## src/rtl/data_mem_lsu.sv

```systemverilog
// Load/store initiator for the byte-banked data memory: legality check, byte-enable generation,
// load extraction with sign/zero extension, and a one-cycle response strobe.
//   state  | meaning
//   IDLE   | ready for a request
//   ACCESS | address/write-enables presented; store writes here
//   LDATA  | read data on mem_Dataout, captured at end of cycle
//   RESP   | response strobe
module data_mem_lsu #(
    parameter int MEM_BYTES = 4096
) (
    input  logic        Clk,
    input  logic        Reset,
    input  logic        req_valid,
    output logic        req_ready,
    input  logic        req_we,
    input  logic [1:0]  req_size,
    input  logic        req_unsigned,
    input  logic [31:0] req_addr,
    input  logic [31:0] req_wdata,
    output logic        resp_valid,
    output logic [31:0] resp_rdata,
    output logic        resp_err,
    output logic [31:0] mem_address,
    output logic [31:0] mem_Datain1,
    output logic [31:0] mem_Datain2,
    output logic [3:0]  mem_Wr,
    output logic        mem_enable_load_ex_mem,
    input  logic [31:0] mem_Dataout
);
    typedef enum logic [1:0] {
        IDLE   = 2'd0,
        ACCESS = 2'd1,
        LDATA  = 2'd2,
        RESP   = 2'd3
    } state_t;

    localparam logic [12:0] LP_LAST = 13'(MEM_BYTES - 1);

    state_t      r_state;
    state_t      w_next;
    logic [31:0] r_addr_q;
    logic [31:0] r_wdata_q;
    logic [31:0] r_rdata_q;
    logic [1:0]  r_size_q;
    logic        r_we_q;
    logic        r_uns_q;
    logic        r_err_q;

    logic        w_accept;
    logic        w_illegal;
    logic [12:0] w_nbytes;
    logic [12:0] w_end;
    logic [31:0] w_wdata_m;
    logic [31:0] w_ldata;
    logic [3:0]  w_wr_mask;

    assign req_ready = (r_state == IDLE) && !Reset;
    assign w_accept  = req_valid && req_ready;

    always_comb begin
        w_nbytes  = 13'd4;
        w_wdata_m = req_wdata;
        case (req_size)
            2'd0: begin
                w_nbytes  = 13'd1;
                w_wdata_m = {24'd0, req_wdata[7:0]};
            end
            2'd1: begin
                w_nbytes  = 13'd2;
                w_wdata_m = {16'd0, req_wdata[15:0]};
            end
            default: ;
        endcase
    end

    // 13-bit end address so an access straddling the top of the array cannot wrap to a small value
    assign w_end     = {1'b0, req_addr[11:0]} + w_nbytes - 13'd1;
    assign w_illegal = (req_size == 2'd3) || (req_addr[31:12] != 20'd0) || (w_end > LP_LAST);

    always_comb begin
        w_next = r_state;
        case (r_state)
            IDLE:    if (w_accept) w_next = w_illegal ? RESP : ACCESS;
            ACCESS:  w_next = r_we_q ? RESP : LDATA;
            LDATA:   w_next = RESP;
            RESP:    w_next = IDLE;
            default: w_next = IDLE;
        endcase
    end

    always_comb begin
        w_wr_mask = 4'b1111;
        w_ldata   = mem_Dataout;
        case (r_size_q)
            2'd0: begin
                w_wr_mask = 4'b0001;
                w_ldata   = {{24{mem_Dataout[7] & !r_uns_q}}, mem_Dataout[7:0]};
            end
            2'd1: begin
                w_wr_mask = 4'b0011;
                w_ldata   = {{16{mem_Dataout[15] & !r_uns_q}}, mem_Dataout[15:0]};
            end
            default: ;
        endcase
    end

    always_ff @(posedge Clk) begin
        if (Reset) begin
            r_state   <= IDLE;
            r_addr_q  <= 32'd0;
            r_wdata_q <= 32'd0;
            r_rdata_q <= 32'd0;
            r_size_q  <= 2'd0;
            r_we_q    <= 1'b0;
            r_uns_q   <= 1'b0;
            r_err_q   <= 1'b0;
        end else begin
            r_state <= w_next;
            if (w_accept) begin
                r_addr_q  <= req_addr;
                r_wdata_q <= w_wdata_m;
                r_size_q  <= req_size;
                r_we_q    <= req_we;
                r_uns_q   <= req_unsigned;
                r_err_q   <= w_illegal;
            end
            if (r_state == LDATA) r_rdata_q <= w_ldata;
        end
    end

    // Reset gates the enables combinationally so an abort in ACCESS never writes
    assign mem_Wr = ((r_state == ACCESS) && r_we_q && !r_err_q && !Reset) ? w_wr_mask : 4'b0000;
    assign mem_address            = r_addr_q;
    assign mem_Datain1            = r_wdata_q;
    assign mem_Datain2            = 32'd0;
    assign mem_enable_load_ex_mem = 1'b0;

    assign resp_valid = (r_state == RESP);
    assign resp_err   = (r_state == RESP) && r_err_q;
    assign resp_rdata = ((r_state == RESP) && !r_we_q && !r_err_q) ? r_rdata_q : 32'd0;
endmodule

```

## config.mk

```make
export PLATFORM = asap7
export DESIGN_NAME = data_mem_lsu
export DESIGN_NICKNAME = d
export VERILOG_FILES = /design/src/rtl/data_mem_lsu.sv
export SDC_FILE = /design/constraint.sdc
export NUM_CORES = 1
export LEC_CHECK = 0
export ABC_AREA = 1
export BUFFER_PORTS_ARGS = -buffer_cell BUFx3_ASAP7_75t_R
export CAP_MARGIN = 40
export CORE_MARGIN = 2.5
export CORE_UTILIZATION = 25
export CORNER = WC
export DETAILED_ROUTE_END_ITERATION = 16
export GPL_TIMING_DRIVEN = 0
export HOLD_SLACK_MARGIN = 8.0
export PLACE_DENSITY = 0.51
export SLEW_MARGIN = 20
export SYNTH_ARGS = -nofsm -noshare
export SYNTH_HDL_FRONTEND = slang
export SYNTH_SLANG_ARGS = --single-unit
```

## constraint.sdc

```tcl
# times in ps, capacitances in fF
create_clock -name Clk -period 875 [get_ports Clk]
set_input_delay 43.75 -clock Clk [delete_from_list [all_inputs] [get_ports Clk]]
set_output_delay 43.75 -clock Clk [all_outputs]
set_load 1 [all_outputs]
```

* After elaboration in Yosys (flattened, before gate mapping)
Cells that the tools add are included.
** Operators by class
- Equal/unequal tests :: 7
- $add $sub $neg :: 2
- Order comparisons :: 1
- Bitwise gates (word level) :: 2
- Reduce and logical (&&, ||, !) cells :: 18
- Mux-type cells :: 10
** Operators with widths (number)
- $pmux W32 S2 :: 2
- $mux W32 :: 1
- $reduce_bool A20 Y1 :: 1
- $add A12 B13 Y13 :: 1
- $gt A13 B12 Y1 const B :: 1
- $sub A13 B1 Y13 const B :: 1
- $logic_and A1 B1 Y1 :: 8
- $pmux W2 S4 :: 1
- $pmux W4 S2 :: 1
- $eq A2 B1 Y1 const B :: 3
- $eq A2 B2 Y1 const B :: 3
- $logic_not A2 Y1 :: 3
- $pmux W3 S2 :: 1
- $logic_not A1 Y1 :: 4
- $mux W2 :: 2
- $mux W4 :: 1
- $and A1 B1 Y1 :: 2
- $logic_or A1 B1 Y1 :: 2
- $ne A2 B2 Y1 const B :: 1
- $mux W1 :: 1
** Storage, ports and cells
- Input bits :: 103
- Register bits after elaboration :: 103
- Output and inout port bits :: 136

* Longest topological paths before layout
Gate-level depths: netlist of run 1.
- Depth after elaboration :: 9
- Depth in mapped cells :: 7

* Least setup slack after synthesis of run 1
No wires, ideal clock.
- Path kind :: flip-flop to output port
- From :: register r_state[0]
- To :: output port mem_Wr[3]
- Path slack :: 527.7 ps
- Stages on the path, launching flop included :: 7
- Path buffers :: 2
- Arrival :: 303.5 ps
- Cell sequence :: DFFHQNx1 -> INVx1 -> AND3x1 -> AND3x1 -> BUFx2 -> AND2x2 -> BUFx2
** On the way
- Cells in the longest elaborated chain, start to end :: 5
** RTL lines
- from (decl) :: line 39 : state_t r_state;
- from (signal assigned) :: line 118 : r_state <= w_next;
- $eq A2 B1 Y1 :: line 132 : assign mem_Wr = ((r_state == ACCESS) && r_we_q && !r_err_q && !Reset) ? w_wr_mask : 4'b0000;
- $logic_and A1 B1 Y1 (3 in a row) :: line 132
- $mux W4 :: line 132
- to (decl) :: line 26 : output logic [3:0] mem_Wr,
Every way passes these cells.

* Worst setup path after layout of run 1
- From :: register r_state[0]
- To :: output port resp_rdata[12]
** On the way
- Cells in the longest elaborated chain, start to end :: 4
** RTL lines
- $eq A2 B2 Y1 :: line 140 : assign resp_rdata = ((r_state == RESP) && !r_we_q && !r_err_q) ? r_rdata_q : 32'd0;
- $logic_and A1 B1 Y1 (2 in a row) :: line 140
- $mux W32 :: line 140
- to (decl) :: line 21 : output logic [31:0] resp_rdata,
Every way passes these cells.

==> impl_metrics.env, run 1 <==
export IMPL_cts_max_path_buffers=2
export IMPL_whs_ps=20.54
export IMPL_r2r_end="mem_Datain1[11]"
export IMPL_maxCapViolCount=0
export IMPL_fin_ws_ps=363.1
export IMPL_cts_made_buffers=9
export IMPL_gp_congestion=0.5250
export IMPL_cp_top_family="simple AND/OR/NAND/NOR gates"
export IMPL_yosysSeqAreaShare_pct=41.00
export IMPL_core_um2=285.7
export IMPL_numPlacedInstances=988
export IMPL_slew_viol_final=0
export IMPL_ff2ff_path_depth=7
export IMPL_postCtsResizedCells=0
export IMPL_pre_cts_slack_ps=466.4
export IMPL_hold_end="r_rdata_q[7]"
export IMPL_antenna_cells=0
export IMPL_fin_tns_setup_ps=0
export IMPL_vdd_ir_drop_worst_mv=0.5704
export IMPL_numPortBuffers=204
export IMPL_cp_startpoint="r_state[0]"
export IMPL_areaGrowthSynthToFinish_pct=51.70
export IMPL_worst_path_buf_inv=2
export IMPL_ys_ff_latch=103
export IMPL_critical_path_depth=5
export IMPL_sw_frac_of_total_pct=27.05
export IMPL_r2r_start="r_state[0]"
export IMPL_highest_layer="M5"
export IMPL_cp_data_required_time_ps=831
export IMPL_layout_nets=1157
export IMPL_grt_max_degree=16
export IMPL_ys_types=30
export IMPL_syn_avg_cell_area_um2=0.1167
export IMPL_fp_dieArea_um2=489.2
export IMPL_routed_wirelength_um=2460
export IMPL_outcome="complete, no violations"
export IMPL_vias_per_cell=5.480
export IMPL_worst_pin_slew_ps=151.8
export IMPL_layout_common_cells="BUFx2 (246), BUFx3 (212), INVx1 (110), DFFHQNx1 (103), AND3x1 (64)"
export IMPL_num_vias=6483
export IMPL_cts_sinks=103
export IMPL_hold_buffers=171
export IMPL_drt_m2_wl_um=949
export IMPL_final_cells=1183
export IMPL_grt_overflow_total=0
export IMPL_drt_first_pass_iters=4
export IMPL_hold_path_startpoint="mem_Dataout[7]"
export IMPL_wl_m3_um=993
export IMPL_h_tree_depth=3
export IMPL_std_cell_rows=62
export IMPL_initial_utilization_pct=25.65
export IMPL_slowest_stage="DFFHQNx1"
export IMPL_combPwrFrac_pct=27.0
export IMPL_setup_violations=0
export IMPL_final_util_pct=38.91
export IMPL_crit_fanout=10
export IMPL_finalHoldViolations=0
export IMPL_rsz0062_at_grt="no"
export IMPL_die_h_um=22.12
export IMPL_arrival_ps=468
export IMPL_wl_per_cell_um=2.079
export IMPL_max_stage_delay_ps=120
export IMPL_ios=239
export IMPL_worstSetupStartpointType="flop"
export IMPL_synthFlopType="DFFHQNx1"
export IMPL_end_kind="primary output"
export IMPL_drt_initial_drc_count=105
export IMPL_cts_reportedPaths_clkPinSlew_ps=43
export IMPL_worst_clock_skew_ps=5.900
export IMPL_pwr_share_clk_pct=25.3
export IMPL_period_needed_ps=511.9
export IMPL_clk_latency_ps=96
export IMPL_m4_wirelength_um=331
export IMPL_rrSetupSlack_ps=482
export IMPL_ant_nets=0
export IMPL_critPathKind="flop to primary output"
export IMPL_post_cts_setup_buffer_count=0
export IMPL_final_common_cell="BUFx2"
export IMPL_yosys_warnings=1
export IMPL_netlist_area_um2=73.26
export IMPL_p_leak_nw=1634
export IMPL_powerDensity_mw_per_mm2=2427
export IMPL_drcViolationCount=0
export IMPL_grt_usage_pct=5.958
export IMPL_async_flop_share_pct=0
export IMPL_grt_pass1_wl_um=3569
export IMPL_p_sw_mw=0.07298
export IMPL_max_slew_margin_rel_pct=52.57
export IMPL_hpwlAfterDp_um=1952
export IMPL_hold_class="primary input to flop"
export IMPL_cts_tree="done"
export IMPL_syn_inst=628
export IMPL_fin_crit_sh_pct=58.50
export IMPL_seq_power_share_pct=47.7
export IMPL_path_cells="NOR2x1, AND3x1, BUFx2, AND2x2, BUFx3"
export IMPL_clock_fmax_ghz=1.953
export IMPL_internal_power_mw=0.1952
export IMPL_grt_pass1_vias=6326
export IMPL_root_buffer="BUFx4"
export IMPL_drive_above_1_share_pct=52.31
export IMPL_die_w_um=22.12
export IMPL_hold_depth=3
==> worst max-delay path by stage <==
stage / slack [ps] / endpoint
finish: 363 / resp_rdata[12]
floorplan: 528 / mem_Wr[3]
global placement: 468 / resp_rdata[12]
detailed placement: 466 / resp_rdata[12]
CTS: 350 / resp_rdata[12]
global route: 332 / resp_rdata[12]
==> state kept, by name (all words and copies together) (netlist names) <==
register     flops
r_uns_q          1
r_state          2
r_size_q         2
r_rdata_q       32
mem_address     32
r_we_q           1
r_err_q          1
mem_Datain1     32
==> tightest hold or removal path: cells and delay by family <==
| family | cells | cell delay, ps |
|---|---|---|
| compound gates | 1 | 47 |
| buf+inv | 2 | 53 |
==> power by group through the flow <==
stage	sequential, mW	combinational [mW]	clock, mW
floorplan	0.133	0.0391	0
global placement	0.133	0.0625	0
detailed placement	0.133	0.0624	0
CTS	0.129	0.0733	0.0700
global route	0.129	0.0777	0.0730
finish	0.129	0.0730	0.0682
==> area by class of cell <==
type,instances,area (µm²)
fill,1503,174.5
multi-input combinational,329,31.46
timing repair buffer,383,30.90
sequential,103,30.03
buffer,81,6.619
inverter,114,5.103
tap,124,3.616
clock buffer,15,1.895
tie,33,1.443
clock inverter,1,0.07290
==> through the flow <==
stage / power (mW) / instance area, µm²
global placement: 0.1959 / 96.13
floorplan: 0.1719 / 74.66
global route: 0.2799 / 111.1
CTS: 0.2720 / 110.6
finish: 0.2698 / 111.1
detailed placement: 0.1958 / 96.13
==> routing by layer <==
layer  up-vias  GRT usage (%)
M1        2746              -
M2        3216          12.10
M3         382          10.36
M4         139          4.444
M5           0          2.650
M6           0              0
M7           -              0
==> cells by family after synthesis <==
logic type / count (synthesis) / share of synthesized area (%)
simple gates: 203 / 24.78
buf+inv: 195 / 16.00
compound gates: 126 / 18.17
flops: 103 / 41.00
other cells: 1 / 0.05970
==> synth_stat cells, drive strengths merged, types with 16 or more instances <==
cell type | number | area [µm²]
AND2 | 37 | 3.295
AND3 | 65 | 5.803
AO21 | 62 | 5.438
AOI21 | 20 | 2.333
BUF | 81 | 6.619
DFFHQN | 103 | 30.03
INV | 114 | 5.103
NAND2 | 45 | 3.995
NOR2 | 36 | 3.208
OA21 | 20 | 2.041
OR3 | 16 | 1.400
Power figures use the tool's default switching activity.
==> inputs of run 2 (changes only) <==
--- a/config.mk
+++ b/config.mk
@@ -5,7 +5,7 @@
 export SDC_FILE = /design/constraint.sdc
 export NUM_CORES = 1
 export LEC_CHECK = 0
-export ABC_AREA = 1
+export ABC_AREA = 0
 export BUFFER_PORTS_ARGS = -buffer_cell BUFx3_ASAP7_75t_R
 export CAP_MARGIN = 40
 export CORE_MARGIN = 2.5
@@ -14,7 +14,7 @@
 export DETAILED_ROUTE_END_ITERATION = 16
 export GPL_TIMING_DRIVEN = 0
 export HOLD_SLACK_MARGIN = 8.0
-export PLACE_DENSITY = 0.51
+export PLACE_DENSITY = 0.52
 export SLEW_MARGIN = 20
 export SYNTH_ARGS = -nofsm -noshare
 export SYNTH_HDL_FRONTEND = slang
==> constraint.sdc (replaced) <==
# times in ps, capacitances in fF
create_clock -name Clk -period 493 [get_ports Clk]
set_input_delay 24.65 -clock Clk [delete_from_list [all_inputs] [get_ports Clk]]
set_output_delay 24.65 -clock Clk [all_outputs]
set_load 1 [all_outputs]
==> run 2 against run 1 <==
  * Sequential power increased by 78%
  * Sequential share of layout area decreased by 0.52 points
  * Combinational power increased by 84%
==> impl_metrics.env, run 2 <==
export IMPL_power_mw=0.5026
export IMPL_period_needed_ps=465.7
export IMPL_placed_cell_area_um2=91.78
export IMPL_grt_usage_pct=6.214
export IMPL_cp_data_required_time_ps=468
export IMPL_final_common_cell="BUFx2"
export IMPL_h_tree_depth=3
export IMPL_antenna_cells=0
export IMPL_num_vias=6625
export IMPL_clk_latency_ps=98
export IMPL_vdd_ir_drop_worst_mv=1.400
export IMPL_cts_max_path_buffers=2
export IMPL_maxCapViolCount=0
export IMPL_worst_clock_skew_ps=5.953
export IMPL_final_cell_area_um2=113.3
export IMPL_cts_tree="done"
export IMPL_ys_ff_latch=103
export IMPL_synth_top_area_share_pct=43.56
export IMPL_cp_startpoint="r_state[0]"
export IMPL_crit_fanout=10
export IMPL_grt_overflow_total=0
export IMPL_p_leak_nw=1647
export IMPL_r2r_start="r_state[1]"
export IMPL_layout_nets=1168
export IMPL_fillerInstances=1380
export IMPL_worstSetupStartpointType="flop"
export IMPL_powerDensity_mw_per_mm2=4434
export IMPL_ios=239
export IMPL_ys_types=26
export IMPL_synthSimpleGateAreaFrac_pct=24.28
export IMPL_numPortBuffers=205
export IMPL_slew_viol_final=0
export IMPL_hpwlAfterDp_um=1916
export IMPL_rsz0062_at_grt="no"
export IMPL_setup_violations=0
export IMPL_drive_above_1_share_pct=57.76
export IMPL_syn_inst=560
export IMPL_cts_made_buffers=9
export IMPL_initial_utilization_pct=25.76
export IMPL_synthTopCellsByArea="DFFHQNx1 (44%), AND3x1 (8.5%), BUFx2 (7.7%)"
export IMPL_std_cell_rows=60
export IMPL_fp_dieArea_um2=466.9
export IMPL_wl_per_cell_um=2.086
export IMPL_synth_xor_area_share_pct=0
export IMPL_outcome="complete, no violations"
export IMPL_max_slew_margin_rel_pct=53.51
export IMPL_grt_pass1_wl_um=3572
export IMPL_synthFlopType="DFFHQNx1"
export IMPL_synth_comb_area_leader="simple AND/OR/NAND/NOR gates"
export IMPL_grt_max_degree=19
export IMPL_whs_ps=10.58
export IMPL_yosysMostFrequentCell="DFFHQNx1"
export IMPL_fin_tns_setup_ps=0
export IMPL_end_kind="primary output"
export IMPL_critPathKind="flop to primary output"
export IMPL_synth_compound_area_share_pct=18.19
export IMPL_synth_top_area_cell="DFFHQNx1"
export IMPL_die_w_um=21.61
export IMPL_ant_nets=0
export IMPL_clock_fmax_ghz=2.147
export IMPL_fin_crit_sh_pct=94.46
export IMPL_core_um2=267.7
export IMPL_layout_common_cells="BUFx2 (327), BUFx3 (215), DFFHQNx1 (103), INVx1 (81), AND3x1 (67)"
export IMPL_die_h_um=21.61
export IMPL_drt_first_pass_iters=4
export IMPL_arrival_ps=441
export IMPL_drcViolationCount=0
export IMPL_yosysSeqAreaShare_pct=43.56
export IMPL_cts_sinks=103
export IMPL_yosys_warnings=1
export IMPL_areaGrowthSynthToFinish_pct=64.39
export IMPL_root_buffer="BUFx4"
export IMPL_cts_reportedPaths_clkPinSlew_ps=47
export IMPL_synthTopCellsByCount="DFFHQNx1 (103), INVx1 (81), BUFx2 (73), AND3x1 (67), AO21x1 (51)"
export IMPL_async_flop_share_pct=0
export IMPL_gp_congestion=0.5302
export IMPL_worst_pin_slew_ps=148.8
export IMPL_syn_avg_cell_area_um2=0.1231
export IMPL_hold_path_startpoint="Reset"
export IMPL_synthAdderAreaFrac_pct=0
export IMPL_netlist_area_um2=68.95
export IMPL_finalHoldViolations=0
export IMPL_vias_per_cell=5.567
export IMPL_grt_pass1_vias=6172
export IMPL_routed_wirelength_um=2482
export IMPL_hold_class="primary input to flop"
export IMPL_drt_initial_drc_count=93
run 2: cell count changes after synthesis, moves of 6 or more:
cell,before,now
BUFx2,64,73
AO221x1,0,8
AO21x1,61,51
AOI21x1,20,1
INVx1,110,81
OAI21x1,8,2
NOR2x1,35,43
NAND2x1,44,33
AOI221x1,8,16
OR3x1,16,3
AND2x2,36,19
run 2: kinds of logic (layout without fill, tap and decap cells):
family / count (synthesis) / count (layout)
AND/OR/NAND/NOR: 185 / 185
buffers and inverters: 162 / 640
AO/OA/AOI/OAI: 109 / 109
flip-flops: 103 / 103
other: 1 / 33
run 2: worst max-delay path: stages (launching register included):
cell and delay (ps):
DFFHQNx1 86, BUFx4f 43, OR4x1 61, BUFx2 44, BUFx3 53, NOR2x1 22, BUFx3 30
run 2: power breakdown:
| group | internal [mW] | switching [mW] | total (mW) |
|---|---|---|---|
| clock | 0.0658 | 0.0735 | 0.139 |
| combinational | 0.0759 | 0.0567 | 0.134 |
| sequential | 0.220 | 0.00926 | 0.229 |
| total | 0.362 | 0.139 | 0.503 |
run 2: area by class of cell:
type / count / area (µm²) / area share (%)
clock inverters: 4 / 0.8748 / 0.7718
well taps: 120 / 3.499 / 3.087
flip-flops and latches: 103 / 30.03 / 26.50
multi-input cells: 294 / 29.28 / 25.83
plain buffers: 81 / 6.094 / 5.377
inverters: 81 / 3.543 / 3.126
tie cells: 33 / 1.443 / 1.273
clock buffers: 12 / 1.910 / 1.685
repair buffers: 462 / 36.67 / 32.35
run 2: stage by stage:
step	util, %	setup WS [ps]	std cells
after global placement	34.29	97.31	917
final	42.34	27.29	1190
after detailed placement	34.29	98.07	917
after global routing	42.34	1.036	1190
after CTS	40.50	3.378	1123
after floorplan	-	131.6	592
run 2: per-layer routing:
metal,GRT usage [%],up-vias,routed length (µm)
M2,12.45,3336,927
M4,5.389,124,403
M1,-,2758,-
M6,0,0,0
M7,0,-,0
M5,2.594,0,155
M3,10.53,407,995
run 2: path summary, 6_finish.rpt:
check	slack (ps)	endpoint	cells after the start
setup / recovery	27	resp_rdata[2]	6
hold / removal	11	r_rdata_q[8]	4
setup reg to reg	84	mem_Datain1[0]	8
hold reg to reg	93	r_rdata_q[28]	1
run 2: timing repair:
item,in CTS,in global routing
pin swaps,0,0
setup buffers,1,0
setup endpoints to repair,2,30
gates resized for setup,0,3
hold buffers,189,67
endpoints found under the hold margin,100,36
==> inputs of run 3 (changes only) <==
--- a/config.mk
+++ b/config.mk
@@ -9,12 +9,12 @@
 export BUFFER_PORTS_ARGS = -buffer_cell BUFx3_ASAP7_75t_R
 export CAP_MARGIN = 40
 export CORE_MARGIN = 2.5
-export CORE_UTILIZATION = 25
+export CORE_UTILIZATION = 49
 export CORNER = WC
 export DETAILED_ROUTE_END_ITERATION = 16
 export GPL_TIMING_DRIVEN = 0
 export HOLD_SLACK_MARGIN = 8.0
-export PLACE_DENSITY = 0.52
+export PLACE_DENSITY = 0.85
 export SLEW_MARGIN = 20
 export SYNTH_ARGS = -nofsm -noshare
 export SYNTH_HDL_FRONTEND = slang
==> run 3 against run 2 <==
  * Non-clock buffer count decreased by 23
  * Global-route usage grew 4.1 points
  * Total power fell by 3.9%
  * Core utilization rose by 38 points
  * Die area decreased by 39%
  * Setup slack got worse by 14 ps
  * Sequential share of layout area is 0.86 points higher
  * Hold slack got worse by 2.0 ps
  * Clock skew rose by 1.3 ps
  * Combinational power about the same
  * Flip-flop and latch count did not move
  * Critical path depth stayed put
==> impl_metrics.env, run 3 (synthesis gave the netlist of run 2 again) <==
export IMPL_outcome="complete, no violations"
export IMPL_final_common_cell="BUFx2"
export IMPL_drt_first_pass_iters=4
export IMPL_crit_fanout=10
export IMPL_core_um2=136.7
export IMPL_path_cells="BUFx4f, OR4x1, BUFx2, BUFx2, NOR2x1, BUFx3"
export IMPL_crit_top_cell="BUFx2"
export IMPL_root_buffer="BUFx4"
export IMPL_vias_per_cell=6.314
export IMPL_vdd_ir_drop_worst_mv=2.285
export IMPL_grt_usage_pct=10.32
export IMPL_antenna_cells=0
export IMPL_numPortBuffers=205
export IMPL_max_slew_margin_rel_pct=53.56
export IMPL_cts_max_path_buffers=2
export IMPL_hold_class="primary input to flop"
export IMPL_maxCapViolCount=0
export IMPL_fp_dieArea_um2=284.3
export IMPL_clk_latency_ps=98
export IMPL_areaGrowthSynthToFinish_pct=59.25
export IMPL_ant_nets=0
export IMPL_layout_common_cells="BUFx2 (307), BUFx3 (213), DFFHQNx1 (103), INVx1 (80), AND3x1 (67)"
export IMPL_p_leak_nw=1606
export IMPL_cp_data_required_time_ps=468
export IMPL_drt_initial_drc_count=155
export IMPL_period_needed_ps=479.8
export IMPL_pre_cts_slack_ps=100.1
export IMPL_final_cells=1133
export IMPL_finalHoldViolations=0
export IMPL_end_kind="primary output"
export IMPL_cts_sinks=103
export IMPL_powerDensity_mw_per_mm2=4401
export IMPL_arrival_ps=455
export IMPL_whs_ps=8.535
export IMPL_rsz0062_at_grt="yes"
export IMPL_drive_above_1_share_pct=56.92
export IMPL_grt_overflow_total=0
export IMPL_worst_clock_skew_ps=7.220
export IMPL_setup_violations=0
export IMPL_numPlacedInstances=883
export IMPL_grt_pass1_wl_um=3648
export IMPL_worstSetupStartpointType="flop"
export IMPL_power_mw=0.4832
export IMPL_std_cell_rows=43
export IMPL_max_stage_delay_ps=84
export IMPL_cts_made_buffers=9
export IMPL_layout_nets=1145
export IMPL_grt_max_degree=17
export IMPL_slowest_stage="DFFHQNx1"
export IMPL_die_h_um=16.86
export IMPL_cts_tree="done"
export IMPL_fin_crit_sh_pct=97.32
export IMPL_grt_pass1_vias=6661
export IMPL_die_w_um=16.86
export IMPL_gp_congestion=0.5607
export IMPL_h_tree_depth=3
export IMPL_initial_utilization_pct=50.45
export IMPL_drcViolationCount=0
export IMPL_slew_viol_final=0
export IMPL_clock_fmax_ghz=2.084
export IMPL_fin_ws_ps=13.19
export IMPL_ios=239
export IMPL_hpwlAfterDp_um=1726
export IMPL_wl_per_cell_um=2.373
export IMPL_worst_pin_slew_ps=148.6
export IMPL_critPathKind="flop to primary output"
export IMPL_cts_reportedPaths_clkPinSlew_ps=43
export IMPL_routed_wirelength_um=2689
export IMPL_num_vias=7154
==> run 3: changes by cell type in the layout (fill, tap and decap cells not counted), moves of 2 or more <==
cell / change
INVx3: +4
BUFx2: -20
BUFx3: -2
INVx5: -2
==> run 3: worst max-delay path: cells and delay by family (launching register included) <==
family | cells | cell delay [ps]
flops | 1 | 84
buf+inv | 4 | 183
simple gates | 2 | 87
==> run 3: cell type report <==
class / count / area, µm²
plain buffers: 81 / 6.065
fillers: 540 / 26.87
clock inverters: 4 / 0.2916
flip-flops and latches: 103 / 30.03
repair buffers: 439 / 34.99
tie cells: 33 / 1.443
inverters: 81 / 3.558
well taps: 86 / 2.508
multi-input cells: 294 / 29.28
clock buffers: 12 / 1.633
==> run 3: final timing paths <==
kind	startpoint	end	slack (ps)	cells past startpoint
max	r_state[0]	resp_rdata[6]	13	6
min	mem_Dataout[14]	r_rdata_q[14]	9	5
min reg2reg	r_rdata_q[26]	r_rdata_q[26]	93	1
max reg2reg	r_state[0]	mem_address[8]	80	8
==> run 3: repair_timing <==
action,in CTS,in global routing
endpoints found under the setup margin,0,3
hold buffers,182,51
setup buffers,0,1
endpoints found under the hold margin,100,33
gates resized for setup,0,2
==> run 3: power breakdown <==
| group | total, mW | internal, mW | switching (mW) |
|---|---|---|---|
| Sequential | 0.230 | 0.220 | 0.00994 |
| Combinational | 0.135 | 0.0738 | 0.0594 |
| Clock | 0.119 | 0.0526 | 0.0658 |
==> run 3: routing by layer <==
layer | wire [µm] | share of wire, % | track usage (%) | vias to the layer above
M7 | 0 | 0 | 0 | -
M6 | 0 | 0 | 0 | 2
M5 | 223 | 8.3 | 5.700 | 4
M4 | 418 | 16 | 7.141 | 161
M3 | 1277 | 47 | 20.92 | 723
M2 | 770 | 29 | 16.91 | 3552
M1 | - | - | - | 2712
==> run 3: per-stage QoR <==
stage,util [%],TNS (ps),instance area [µm²]
2_1_floorplan,-,0,70.35
3_3_place_gp,66.43,0,90.79
3_5_place_dp,66.43,0,90.79
4_1_cts,77.54,0,106.0
5_1_grt,80.34,-4.847,109.8
6_report,80.34,0,109.8
